`config.mk`:
```
export PLATFORM = asap7
export DESIGN_NAME = hi_iso14443a_tx_sched
export DESIGN_NICKNAME = d
export VERILOG_FILES = /design/src/rtl/hi_iso14443a_pkg.sv /design/src/rtl/iso14443a_tx_fifo.sv /design/src/rtl/hi_iso14443a_tx_sched.sv
export SDC_FILE = /design/constraint.sdc
export NUM_CORES = 1
export LEC_CHECK = 0
export BUFFER_PORTS_ARGS = -buffer_cell BUFx2_ASAP7_75t_R
export CAP_MARGIN = 5
export CORE_ASPECT_RATIO = 1.2
export CORE_MARGIN = 1
export CORE_UTILIZATION = 46
export CORNER = TC
export CTS_BUF_LIST = BUFx4_ASAP7_75t_R
export DETAILED_ROUTE_END_ITERATION = 10
export GPL_TIMING_DRIVEN = 0
export SLEW_MARGIN = 5
export SYNTH_ARGS = -nofsm -noshare
export SYNTH_HDL_FRONTEND = slang
export SYNTH_HIERARCHICAL = 1
export SYNTH_MINIMUM_KEEP_SIZE = 0
export SYNTH_SLANG_ARGS = --single-unit
```
`constraint.sdc`:
```
# times in ps, capacitances in fF
create_clock -name ck_1356meg -period 569 [get_ports ck_1356meg]
set_input_delay 113.8 -clock ck_1356meg [delete_from_list [all_inputs] [get_ports ck_1356meg]]
set_output_delay 113.8 -clock ck_1356meg [all_outputs]
set_load 5 [all_outputs]
```
`src/rtl/hi_iso14443a_pkg.sv`:
```
// Shared types and timing constants for the ISO14443-A tag response path.
package hi_iso14443a_pkg;

    typedef enum logic [2:0] {
        IDLE,
        WAIT_FDT,
        SOF,
        DATA,
        PARITY,
        EOF
    } tx_state_t;

    localparam int BIT_PERIOD   = 128;
    localparam int SUBC_HALF    = 8;
    localparam int FDT_BIT0_DEF = 1172;
    localparam int FDT_BIT1_DEF = 1236;

    typedef struct packed {
        logic       last;
        logic [7:0] data;
    } tx_entry_t;

    // Odd parity: the appended bit makes the total count of ones odd.
    function automatic logic odd_parity(input logic [7:0] b);
        return ~(^b);
    endfunction

endpackage

```
`src/rtl/iso14443a_tx_fifo.sv`:
```
// Small show-ahead FIFO for response bytes; full/empty come straight from flops.
module iso14443a_tx_fifo #(
    parameter int DEPTH = 4,
    parameter int WIDTH = 9
) (
    input  logic             gclk,
    input  logic             grst_n,
    input  logic             push,
    input  logic             pop,
    input  logic             flush,
    input  logic [WIDTH-1:0] wdata,
    output logic [WIDTH-1:0] rdata,
    output logic             full,
    output logic             empty
);
    localparam int AW = $clog2(DEPTH);

    logic [WIDTH-1:0] mem [DEPTH];
    logic [AW-1:0]    wr_ptr, rd_ptr;
    logic [AW:0]      count, count_nxt;
    logic             do_push, do_pop;

    assign do_push = push && !full && !flush;
    assign do_pop  = pop && !empty && !flush;
    assign rdata   = mem[rd_ptr];

    always_comb begin
        count_nxt = count;
        if (flush)
            count_nxt = '0;
        else if (do_push && !do_pop)
            count_nxt = count + 1'b1;
        else if (do_pop && !do_push)
            count_nxt = count - 1'b1;
    end

    always_ff @(negedge gclk or negedge grst_n) begin
        if (!grst_n) begin
            wr_ptr <= '0;
            rd_ptr <= '0;
            count  <= '0;
            full   <= 1'b0;
            empty  <= 1'b1;
        end else begin
            if (flush) begin
                wr_ptr <= '0;
                rd_ptr <= '0;
            end else begin
                if (do_push) wr_ptr <= wr_ptr + 1'b1;
                if (do_pop)  rd_ptr <= rd_ptr + 1'b1;
            end
            count <= count_nxt;
            full  <= (count_nxt == (AW+1)'(DEPTH));
            empty <= (count_nxt == '0);
        end
    end

    always_ff @(negedge gclk) begin
        if (do_push) mem[wr_ptr] <= wdata;
    end

endmodule

```
`src/rtl/hi_iso14443a_tx_sched.sv`:
```
// Tag-side ISO14443-A response scheduler: buffers reply bytes, waits out the
// frame delay after reader EOF, then emits Manchester/OOK subcarrier on mod_out.
module hi_iso14443a_tx_sched
    import hi_iso14443a_pkg::*;
#(
    parameter int FDT_BIT0   = FDT_BIT0_DEF,
    parameter int FDT_BIT1   = FDT_BIT1_DEF,
    parameter int FIFO_DEPTH = 4,
    parameter bit PARITY_EN  = 1'b1
) (
    input  logic       ck_1356meg,
    input  logic       rst_n,
    input  logic       enable,
    input  logic       reader_eof,
    input  logic       reader_last_bit,
    input  logic [7:0] tx_data,
    input  logic       tx_last,
    input  logic       tx_valid,
    output logic       tx_ready,
    output logic       mod_out,
    output logic       busy,
    output logic       fdt_elapsed,
    output logic       underrun
);
    localparam int PH_W    = $clog2(BIT_PERIOD);
    localparam int SUBC_B  = $clog2(SUBC_HALF);
    localparam int FDT_MAX = (FDT_BIT1 > FDT_BIT0) ? FDT_BIT1 : FDT_BIT0;
    localparam int CNT_W   = $clog2(FDT_MAX + 1);
    localparam logic [PH_W-1:0] PH_LAST = PH_W'(BIT_PERIOD - 1);

    tx_state_t       state, state_nxt;
    logic [PH_W-1:0] phase, phase_nxt;
    logic [CNT_W-1:0] fdt_cnt, fdt_cnt_nxt;
    logic [7:0]      cur_byte, cur_byte_nxt;
    logic            cur_last, cur_last_nxt;
    logic [2:0]      bit_idx, bit_idx_nxt;
    logic            underrun_nxt, elapsed_nxt, mod_nxt, nbit, byte_end;
    logic            fifo_push, fifo_pop, fifo_full, fifo_empty;
    tx_entry_t       fifo_wdata, fifo_rdata;

    assign tx_ready   = enable && !fifo_full;
    assign fifo_push  = tx_valid && tx_ready;
    assign fifo_wdata = '{last: tx_last, data: tx_data};
    assign busy       = (state != IDLE);

    iso14443a_tx_fifo #(
        .DEPTH (FIFO_DEPTH),
        .WIDTH ($bits(tx_entry_t))
    ) u_fifo (
        .gclk   (ck_1356meg),
        .grst_n (rst_n),
        .push   (fifo_push),
        .pop    (fifo_pop),
        .flush  (!enable),
        .wdata  (fifo_wdata),
        .rdata  (fifo_rdata),
        .full   (fifo_full),
        .empty  (fifo_empty)
    );

    always_comb begin
        state_nxt    = state;
        phase_nxt    = phase + 1'b1;
        fdt_cnt_nxt  = fdt_cnt;
        cur_byte_nxt = cur_byte;
        cur_last_nxt = cur_last;
        bit_idx_nxt  = bit_idx;
        underrun_nxt = underrun;
        elapsed_nxt  = 1'b0;
        fifo_pop     = 1'b0;
        byte_end     = 1'b0;

        if (!enable) begin
            state_nxt   = IDLE;
            phase_nxt   = '0;
            fdt_cnt_nxt = '0;
        end else begin
            unique case (state)
                IDLE: begin
                    phase_nxt = '0;
                    if (reader_eof) begin
                        state_nxt    = WAIT_FDT;
                        fdt_cnt_nxt  = reader_last_bit ? CNT_W'(FDT_BIT1) : CNT_W'(FDT_BIT0);
                        underrun_nxt = 1'b0;
                    end
                end
                // Expiring at 1 makes the SOF edge land exactly FDT edges after the EOF edge.
                WAIT_FDT: begin
                    phase_nxt = '0;
                    if (reader_eof) begin
                        fdt_cnt_nxt = reader_last_bit ? CNT_W'(FDT_BIT1) : CNT_W'(FDT_BIT0);
                    end else if (fdt_cnt == CNT_W'(1)) begin
                        elapsed_nxt = 1'b1;
                        fdt_cnt_nxt = '0;
                        state_nxt   = fifo_empty ? IDLE : SOF;
                    end else begin
                        fdt_cnt_nxt = fdt_cnt - 1'b1;
                    end
                end
                SOF: begin
                    if (phase == PH_LAST) begin
                        state_nxt    = DATA;
                        fifo_pop     = 1'b1;
                        cur_byte_nxt = fifo_rdata.data;
                        cur_last_nxt = fifo_rdata.last;
                        bit_idx_nxt  = '0;
                    end
                end
                DATA: begin
                    if (phase == PH_LAST) begin
                        if (bit_idx != 3'd7)
                            bit_idx_nxt = bit_idx + 3'd1;
                        else if (PARITY_EN)
                            state_nxt = PARITY;
                        else
                            byte_end = 1'b1;
                    end
                end
                PARITY: begin
                    if (phase == PH_LAST) byte_end = 1'b1;
                end
                EOF: begin
                    if (phase == PH_LAST) state_nxt = IDLE;
                end
                default: state_nxt = IDLE;
            endcase

            if (byte_end) begin
                if (cur_last) begin
                    state_nxt = EOF;
                end else if (!fifo_empty) begin
                    state_nxt    = DATA;
                    fifo_pop     = 1'b1;
                    cur_byte_nxt = fifo_rdata.data;
                    cur_last_nxt = fifo_rdata.last;
                    bit_idx_nxt  = '0;
                end else begin
                    state_nxt    = EOF;
                    underrun_nxt = 1'b1;
                end
            end
        end
    end

    // Modulation is computed from next-state values so the registered output is glitch-free.
    always_comb begin
        unique case (state_nxt)
            SOF:     nbit = 1'b1;
            DATA:    nbit = cur_byte_nxt[bit_idx_nxt];
            PARITY:  nbit = odd_parity(cur_byte_nxt);
            default: nbit = 1'b0;
        endcase
        mod_nxt = (state_nxt inside {SOF, DATA, PARITY}) &&
                  (phase_nxt[PH_W-1] != nbit) && !phase_nxt[SUBC_B];
    end

    always_ff @(negedge ck_1356meg or negedge rst_n) begin
        if (!rst_n) begin
            state       <= IDLE;
            phase       <= '0;
            fdt_cnt     <= '0;
            cur_byte    <= '0;
            cur_last    <= 1'b0;
            bit_idx     <= '0;
            mod_out     <= 1'b0;
            fdt_elapsed <= 1'b0;
            underrun    <= 1'b0;
        end else begin
            state       <= state_nxt;
            phase       <= phase_nxt;
            fdt_cnt     <= fdt_cnt_nxt;
            cur_byte    <= cur_byte_nxt;
            cur_last    <= cur_last_nxt;
            bit_idx     <= bit_idx_nxt;
            mod_out     <= mod_nxt;
            fdt_elapsed <= elapsed_nxt;
            underrun    <= underrun_nxt;
        end
    end

endmodule

```
==> results.ini, run 1 <==
[detailed_routing]
wl_m3_um = 736
routed-wl-m4_um = 74
m2Wirelength_um = 488
postRouteWirelength_um = 1340
dr.pass1.iters = 4
avgRoutedWirePerCell_um = 1.75
drc = 0
drt-initial-drc-count = 77
route.detailed.vias_per_inst = 6.54
vias = 5001
ant_nets = 0

[synthesis]
synth_xor_area_frac = 0.0418
ys_warn_count = 33
synth_compound_area_frac = 0.213
synth_adder_area_share = 0
yosysTopAreaCellShare = 0.247
ys_seq_elements = 81
synthDistinctLibCells = 45
async_flop_share = 0.556
yosysSeqAreaShare = 0.399
syn_inst = 514
synth_area_sq_um = 69.0
synthSimpleGateAreaFrac = 0.245
syn_area_per_cell_sq_um = 0.134
ys.flop_type = DFFASRHQNx1
synth_area_leaders = DFFASRHQNx1 25%, DFFLQNx1 15%, NAND2x1 6.7%
yosysTopAreaCell = DFFASRHQNx1
synth_comb_area_leader = simple AND/OR/NAND/NOR gates

[floorplan]
ios = 20
rows = 49
initial_core_util = 0.469
fp.dieArea_sq_um = 203
die_y_um = 15.4
die_width_um = 13.2
core_area_sq_um = 147

[power_and_ir_drop]
power.density_nw_per_um2 = 4730
leakage_nw = 78.5
clockPowerShare = 0.326
vdd_drop_max_uv = 1770
power.switching_w = 0.000138
internal_power_w = 0.000262
p_sw_frac = 0.344
p_comb_frac = 0.224
seqPwrFrac = 0.450

[global_route]
grt_overflow = 0
grt_pass1_wl_um = 2180
track_usage = 0.0815
grt_pass1_vias = 4753
grt_start_max_net_pins = 46

[cts]
cts_root_buffer = BUFx4
numCtsBuffers = 9
holdBufCountCts = 0
cts_tree = done
clk_pin_slew_ps = 12
clock-sinks = 81
htree_levels = 3
clock_latency_ps = 80
cts.path.max_buffers = 2

[sta]
layout_setup_ws_ps = -40.6
slew_violations = 0
setup_viol = 18
maxSlewHeadroom = 0.346
finalHoldViolations = 0
finalSetupTns_ps = -179
worst_slew_pin_slew_ps = 209
fin_skew_ps = 14.9
rsz0062_at_grt = yes

[worst_setup_path]
worstPathRequired_ps = 455
worst_setup_path_start_kind = flip-flop
crit_path_end_kind = primary output
path_class = flip-flop to primary output
arrival_ps = 496
critical_path.max_fanout = 2

[placement]
dpl.cell_count = 674
place_area_sq_um = 76.8
dp_hpwl_um = 934
port-buffer-count = 19
finalWeightedCongestion = 0.553
dp_slack_ps = -169

[final_layout]
post_route_cells_drive_above_1_share = 0.354
fillers = 823
finalNonFillerCells = 765
final_net_count = 677
utilization = 0.573
stdcell_area_sq_um = 84.4
multi_input_area_sq_um = 35.8
num_antenna_cells = 0
area_delta_synth_final_pct = 22.3
seq_area_sq_um = 27.6
final_cell_mix = 108 x INVx1, 50 x NAND2x1, 45 x DFFASRHQNx1, 45 x TIEHIx1, 44 x AO21x1
final_common_cell = INVx1

[run]
drv_cap = 0

[status]
violations = setup timing
status = finished with violations

[hold_path]
hp-class = flip-flop to flip-flop

==> per-stage QoR <==
| step | power, W | hold slack [ps] |
|---|---|---|
| 2_1_floorplan | 0.000277 | 57.2 |
| 3_3_place_gp | 0.000288 | 60.0 |
| 3_5_place_dp | 0.000289 | 59.8 |
| 4_1_cts | 0.000402 | 60.0 |
| 5_1_grt | 0.000417 | 62.8 |
| 6_report | 0.000399 | 60.3 |
==> cell type report <==
type,instances,share of cell area
plain buffers,21,0.0394
clock buffers,9,0.0109
clock inverters,52,0.0285
inverters,70,0.0447
multi-input cells,333,0.424
flip-flops and latches,81,0.327
well taps,98,0.0339
tie cells,45,0.0233
repair buffers,56,0.0682
==> final timing paths <==
path                                         startpoint                endpoint  slack, ps  cells after the start
setup / recovery                  u_fifo/full$_DFF_NN0_                tx_ready        -41                      4
hold / removal                   fdt_cnt[3]$_DFFE_NN0P_  fdt_cnt[3]$_DFFE_NN0P_         60                      1
setup reg to reg           u_fifo/rd_ptr[0]$_DFFE_NN0P_       mod_out$_DFF_NN0_         91                     13
hold reg to reg                  fdt_cnt[3]$_DFFE_NN0P_  fdt_cnt[3]$_DFFE_NN0P_         60                      1
max in group asynchronous                         rst_n  u_fifo/empty$_DFF_NN1_        116                      1
min in group asynchronous                         rst_n      phase[0]$_DFF_NN0_        356                      1
==> power by group through the flow <==
| stage | logic [W] | registers, W | clock network (W) |
|---|---|---|---|
| global route | 0.0000944 | 0.000181 | 0.000142 |
| global placement | 0.0000857 | 0.000184 | 0.0000188 |
| detailed placement | 0.0000863 | 0.000184 | 0.0000188 |
| finish | 0.0000895 | 0.000180 | 0.000130 |
| floorplan | 0.0000760 | 0.000182 | 0.0000188 |
| CTS | 0.0000899 | 0.000180 | 0.000133 |
==> sequential cells by signal, summed over array words and instances (netlist names), 2 cells and up <==
register and flops:
cur_byte 8, u_fifo/wr_ptr 2, fdt_cnt 11, u_fifo/mem 36
phase 7, bit_idx 3, u_fifo/rd_ptr 2, u_fifo/count 3
state 3
==> synthesized netlist by cell type (2+ instances only) <==
cell type,number
AND5x1,5
XOR2x2,7
INVx1,69
AO32x1,6
OR3x1,12
DFFLQNx1,36
BUFx3,2
OA21x2,39
AOI21x1,6
AND4x1,7
AO21x1,44
BUFx6f,5
OAI21x1,6
XNOR2x2,11
BUFx12f,6
AOI211x1,2
OR2x2,10
TIEHIx1,2
AND3x1,23
OR5x1,3
AO221x1,2
BUFx2,11
DFFASRHQNx1,45
BUFx4f,2
OA211x2,24
OR4x1,9
AND2x2,18
NAND2x1,53
NOR3x1,4
NAND2x2,3
OAI22x1,3
NOR2x1,26
==> critical path: stages, from the launching register on <==
cell and delay (ps):
DFFASRHQNx1 72, INVx4 15, INVx3 8, AND2x4 18, BUFx6f 18
==> layer usage <==
| metal | GRT usage | up-vias | share of wire |
|---|---|---|---|
| M1 | - | 1988 | - |
| M2 | 0.163 | 2768 | 0.36 |
| M3 | 0.179 | 192 | 0.55 |
| M4 | 0.0218 | 53 | 0.055 |
| M5 | 0.0317 | 0 | 0.031 |
| M6 | 0 | 0 | 0 |
| M7 | 0 | - | 0 |
==> kinds of logic (layout without fill, tap and decap cells) <==
kind of cell | after synthesis | after routing
XOR/XNOR | 18 | 18
other | 2 | 45
AND/OR/NAND/NOR | 177 | 177
AO/OA/AOI/OAI | 138 | 138
buffers and inverters | 98 | 208
flip-flops | 81 | 81
==> what timing repair did <==
item                                    4_1_cts  5_1_grt
setup buffers                                30        6
endpoints found under the setup margin       49       26
endpoints found under the hold margin         0        0
gates resized for setup                      26       13
gates cloned                                  0        1
pin swaps                                    11        9
Power figures use the tool's default switching activity.
==> inputs of run 2 (changes only) <==
- CELL_PAD_IN_SITES_DETAIL_PLACEMENT: unset -> 0
- CELL_PAD_IN_SITES_GLOBAL_PLACEMENT: unset -> 1
- PLACE_DENSITY_LB_ADDON: unset -> 0.1
==> results.ini, run 2 (synthesis results as in run 1) <==
[worst_setup_path]
ff2ff_setup_slack_ps = 95
critPathMaxStageDelay_ps = 72
crit_slowest_cell = DFFASRHQNx1
worstPathRequired_ps = 455
critPathBufInv = 3
reg2reg_to = mod_out$_DFF_NN0_
crit_family = flip-flops
critical_path.max_fanout = 2
r2r_start = u_fifo/rd_ptr[0]$_DFFE_NN0P_
worst_setup_path_start_kind = flip-flop
arrival_ps = 498
crit_path_end_kind = primary output
path_class = flip-flop to primary output
ff2ff_path_depth = 13
cp_num_cells = 4
crit_chain = INVx4, INVx3, AND2x4, BUFx6f

[detailed_routing]
postRouteWirelength_um = 1360
m2Wirelength_um = 500
route.detailed.vias_per_inst = 6.41
wl_m3_um = 741
vias = 4920
ant_nets = 0
routed-wl-m4_um = 81
dr.pass1.iters = 3
avgRoutedWirePerCell_um = 1.77
drt-initial-drc-count = 57
drc = 0

[hold_path]
hp-class = flip-flop to flip-flop
hp-start = fdt_cnt[3]$_DFFE_NN0P_
hold_end = fdt_cnt[3]$_DFFE_NN0P_
hold_depth = 1

[floorplan]
ios = 20
rows = 49
die_width_um = 13.2
core_area_sq_um = 147
fp.dieArea_sq_um = 203
initial_core_util = 0.469
die_y_um = 15.4

[cts]
cts_root_buffer = BUFx4
clk_pin_slew_ps = 12
cts.path.max_buffers = 2
numCtsBuffers = 9
htree_levels = 3
clock_latency_ps = 81
clock-sinks = 81
cts_tree = done

[final_layout]
reg_top3 = u_fifo/mem: 36 flops, fdt_cnt: 11 flops, cur_byte: 8 flops
final_common_cell = INVx1
num_antenna_cells = 0
stdcell_area_sq_um = 85.0
area_delta_synth_final_pct = 23.2
largest_reg_flops = 36
final_cell_mix = 108 x INVx1, 50 x NAND2x1, 45 x DFFASRHQNx1, 45 x TIEHIx1, 44 x AO21x1
top_register = u_fifo/mem
post_route_cells_drive_above_1_share = 0.357
utilization = 0.578
fillers = 879
final_net_count = 680

[global_route]
grt_pass1_vias = 4819
grt_overflow = 0
track_usage = 0.0841
grt_pass1_wl_um = 2240
grt_start_max_net_pins = 46

[sta]
setup_viol = 7
worst_slew_pin_slew_ps = 205
slew_violations = 0
finalHoldViolations = 0
rsz0062_at_grt = yes
maxSlewHeadroom = 0.358
fin_skew_ps = 15.9
layout_setup_ws_ps = -42.5

[power_and_ir_drop]
power.density_nw_per_um2 = 4780
leakage_nw = 79.0
vdd_drop_max_uv = 2620

[placement]
finalWeightedCongestion = 0.559
port-buffer-count = 19
place_area_sq_um = 76.8
dp_hpwl_um = 947

[status]
status = finished with violations
violations = setup timing

[run]
drv_cap = 0

==> run 2: through the flow <==
| step | total power (W) | worst slack (ps) | hold slack, ps | instances | setup TNS, ps |
|---|---|---|---|---|---|
| 6_report | 0.000406 | -42.5 | 59.3 | 768 | -124 |
| 5_1_grt | 0.000424 | -55.1 | 62.5 | 768 | -186 |
| 4_1_cts | 0.000408 | -54.0 | 59.6 | 761 | -134 |
| 3_5_place_dp | 0.000289 | -168 | 59.4 | 674 | -5362 |
| 3_3_place_gp | 0.000288 | -168 | 60.3 | 674 | -5340 |
| 2_1_floorplan | 0.000277 | -86.4 | 57.2 | 557 | -1331 |
==> run 2: final cells by class <==
type                    count  area (sq um)  area share
plain buffers              23          3.67      0.0432
clock buffers               9         0.919      0.0108
clock inverters            52          2.73      0.0321
inverters                  70          3.78      0.0444
multi-input cells         333          35.8       0.421
flip-flops and latches     81          27.6       0.324
well taps                  98          2.86      0.0336
tie cells                  45          1.97      0.0232
repair buffers             57          5.72      0.0672
==> run 2: worst register-to-register path: cells and delay by family, from the launching register on <==
kind | cells | stage delay [ps]
buffers and inverters | 3 | 98
AOI/OAI and AO/OA | 6 | 166
and+or+nand+nor | 1 | 19
DFF | 1 | 61
xor gates and xnor gates | 3 | 107
==> run 2: layer usage <==
layer / part of all wire / GRT usage / up-vias
M5: 0.024 / 0.0258 / 0
M1: - / - / 1994
M2: 0.37 / 0.166 / 2705
M7: 0 / 0 / -
M3: 0.55 / 0.187 / 185
M6: 0 / 0 / 0
M4: 0.060 / 0.0276 / 36
==> run 2: worst max-delay path by stage <==
stage	startpoint	to
2_1_floorplan	enable	mod_out$_DFF_NN0_
3_3_place_gp	enable	mod_out$_DFF_NN0_
3_5_place_dp	enable	mod_out$_DFF_NN0_
4_1_cts	state[0]$_DFF_NN0_	busy
5_1_grt	state[0]$_DFF_NN0_	busy
6_report	u_fifo/full$_DFF_NN0_	tx_ready
==> run 2: repair_timing <==
action                                  CTS  global route
gates cloned                              1             1
pin swaps                                12             3
endpoints found under the hold margin     0             0
hold buffers                              0             0
setup buffers                            28             8
endpoints found under the setup margin   49            41
resized for setup                        23             9
==> run 2: where the power goes <==
part	internal [W]	switching (W)
registers	0.000163	0.0000164
logic	0.0000536	0.0000370
clock network	0.0000473	0.0000886
==> inputs of run 3 (changes only) <==
- SYNTH_HIERARCHICAL: 1 -> unset
- SYNTH_MINIMUM_KEEP_SIZE: 0 -> unset
==> results.ini, run 3 <==
[status]
status = finished with violations
violations = setup timing

[synthesis]
ys_seq_elements = 81
synth_area_sq_um = 63.8
yosysTopAreaCell = DFFASRHQNx1
synth_comb_area_leader = simple AND/OR/NAND/NOR gates
yosys-top-cells-count = 61 x AO21x1, 50 x INVx1, 45 x DFFASRHQNx1, 43 x NOR2x1, 36 x DFFLQNx1
synth_xor_area_frac = 0.0311
synth_compound_area_frac = 0.219
yosysSeqAreaShare = 0.432
synth_adder_area_share = 0
async_flop_share = 0.556
ys_warn_count = 1
synthSimpleGateAreaFrac = 0.234
yosysTopAreaCellShare = 0.267
syn_area_per_cell_sq_um = 0.135
synth_most_common_cell = AO21x1
ys.flop_type = DFFASRHQNx1
syn_inst = 472
synthDistinctLibCells = 43
synth_area_leaders = DFFASRHQNx1 27%, DFFLQNx1 16%, AO21x1 8.4%

[floorplan]
die_y_um = 14.9
fp.dieArea_sq_um = 190
ios = 20
core_area_sq_um = 136
die_width_um = 12.8
initial_core_util = 0.470
rows = 47

[final_layout]
stdcell_area_sq_um = 76.1
top_register = u_fifo.mem
final_common_cell = INVx1
largest_reg_flops = 36
final_cell_mix = 94 x INVx1, 61 x AO21x1, 45 x DFFASRHQNx1, 45 x TIEHIx1, 40 x NOR2x1
area_delta_synth_final_pct = 19.2
final_net_count = 617
post_route_cells_drive_above_1_share = 0.267
num_antenna_cells = 0
reg_top3 = u_fifo.mem: 36 flops, fdt_cnt: 11 flops, cur_byte: 8 flops
fillers = 796

[cts]
htree_levels = 3
cts_root_buffer = BUFx4
cts.path.max_buffers = 2
holdBufCountCts = 0
clock-sinks = 81
numCtsBuffers = 9
clk_pin_slew_ps = 12
cts_tree = done
clock_latency_ps = 82

[sta]
worst_slew_pin_slew_ps = 208
setup_viol = 5
maxSlewHeadroom = 0.349
finalHoldViolations = 0
slew_violations = 0
holdWs_ps = 60.7
finalSetupTns_ps = -146
rsz0062_at_grt = yes
fin_skew_ps = 17.3
layout_setup_ws_ps = -60.2

[worst_setup_path]
crit_top_cell = XNOR2x1
crit_slowest_cell = XNOR2x2
critPathMaxStageDelay_ps = 38
crit_family = compound AO/OA/AOI/OAI gates
critical_path.max_fanout = 8
crit_chain = BUFx12f, INVx8, OR4x1, AO21x1, BUFx6f, OR3x1, OA21x2, XNOR2x1, XNOR2x2, XNOR2x1, OA221x2, AO21x2
path_class = primary input to flip-flop
crit_path_end_kind = flip-flop
worstPathRequired_ps = 354
ff2ff_setup_slack_ps = 105
arrival_ps = 414
worst_setup_path_start_kind = primary input
critPathBufInv = 3

[placement]
dp_hpwl_um = 875
dp_slack_ps = -160
place_area_sq_um = 71.4
port-buffer-count = 18
finalWeightedCongestion = 0.532

[detailed_routing]
route.detailed.vias_per_inst = 6.38
vias = 4470
drt-initial-drc-count = 72
drc = 0
postRouteWirelength_um = 1210
dr.pass1.iters = 3
avgRoutedWirePerCell_um = 1.73
ant_nets = 0

[power_and_ir_drop]
leakage_nw = 63.9
p_comb_frac = 0.228
internal_power_w = 0.000293
power.density_nw_per_um2 = 5900
vdd_drop_max_uv = 1870
clockPowerShare = 0.301
p_sw_frac = 0.349
power.switching_w = 0.000157
seqPwrFrac = 0.471

[global_route]
grt_pass1_vias = 4237
grt_start_max_net_pins = 46
grt_overflow = 0
track_usage = 0.0794
grt_pass1_wl_um = 1980

[hold_path]
hp-class = flip-flop to flip-flop

[run]
drv_cap = 0

run 3: what timing repair did:
item / in CTS / in global routing
gates resized for setup: 14 / 1
endpoints found under the setup margin: 6 / 7
setup buffers: 8 / 10
pin swaps: 11 / 8
run 3: final timing paths:
| path | from | endpoint | cells after the start |
|---|---|---|---|
| setup / recovery | enable | mod_out$_DFF_NN0_ | 12 |
| hold / removal | fdt_cnt[3]$_DFFE_NN0P_ | fdt_cnt[3]$_DFFE_NN0P_ | 1 |
| setup reg to reg | phase[0]$_DFF_NN0_ | mod_out$_DFF_NN0_ | 13 |
| hold reg to reg | fdt_cnt[3]$_DFFE_NN0P_ | fdt_cnt[3]$_DFFE_NN0P_ | 1 |
| max in group asynchronous | rst_n | u_fifo.empty$_DFF_NN1_ | 1 |
| min in group asynchronous | rst_n | phase[4]$_DFF_NN0_ | 1 |
run 3: cell type report:
class	count	area [sq um]	area share
multi-input combinational	306	31.3	0.411
clock inverter	52	2.51	0.0330
tie	45	1.97	0.0259
buffer	26	3.65	0.0479
timing repair buffer	36	3.05	0.0400
inverter	52	2.42	0.0318
tap	94	2.74	0.0360
sequential	81	27.6	0.362
clock buffer	9	0.919	0.0121
run 3: per-stage QoR:
step / power (W) / util / instances
final: 0.000449 / 0.561 / 701
after global placement: 0.000334 / 0.527 / 628
after detailed placement: 0.000335 / 0.527 / 628
after floorplan: 0.000322 / - / 516
after global routing: 0.000470 / 0.561 / 701
after CTS: 0.000451 / 0.555 / 692
run 3: power groups by stage:
stage                     clock network (W)  logic [W]  registers (W)
after CTS                          0.000136   0.000103       0.000212
after global routing               0.000149   0.000108       0.000213
after detailed placement          0.0000184   0.000101       0.000216
after global placement            0.0000184  0.0000999       0.000216
after floorplan                   0.0000184  0.0000897       0.000214
final                              0.000135   0.000102       0.000212
run 3: metal layers:
layer	vias to the layer above	routed length (um)	global-route usage
M5	0	27	0.0268
M1	1803	-	-
M4	35	71	0.0258
M2	2463	450	0.160
M6	0	0	0
M7	-	0	0
M3	169	663	0.172
run 3: logic make-up after synthesis:
logic type	count (synthesis)
buffers and inverters	84
DFF	81
AOI/OAI and AO/OA	129
and+or+nand+nor	165
xor gates and xnor gates	12
other	1
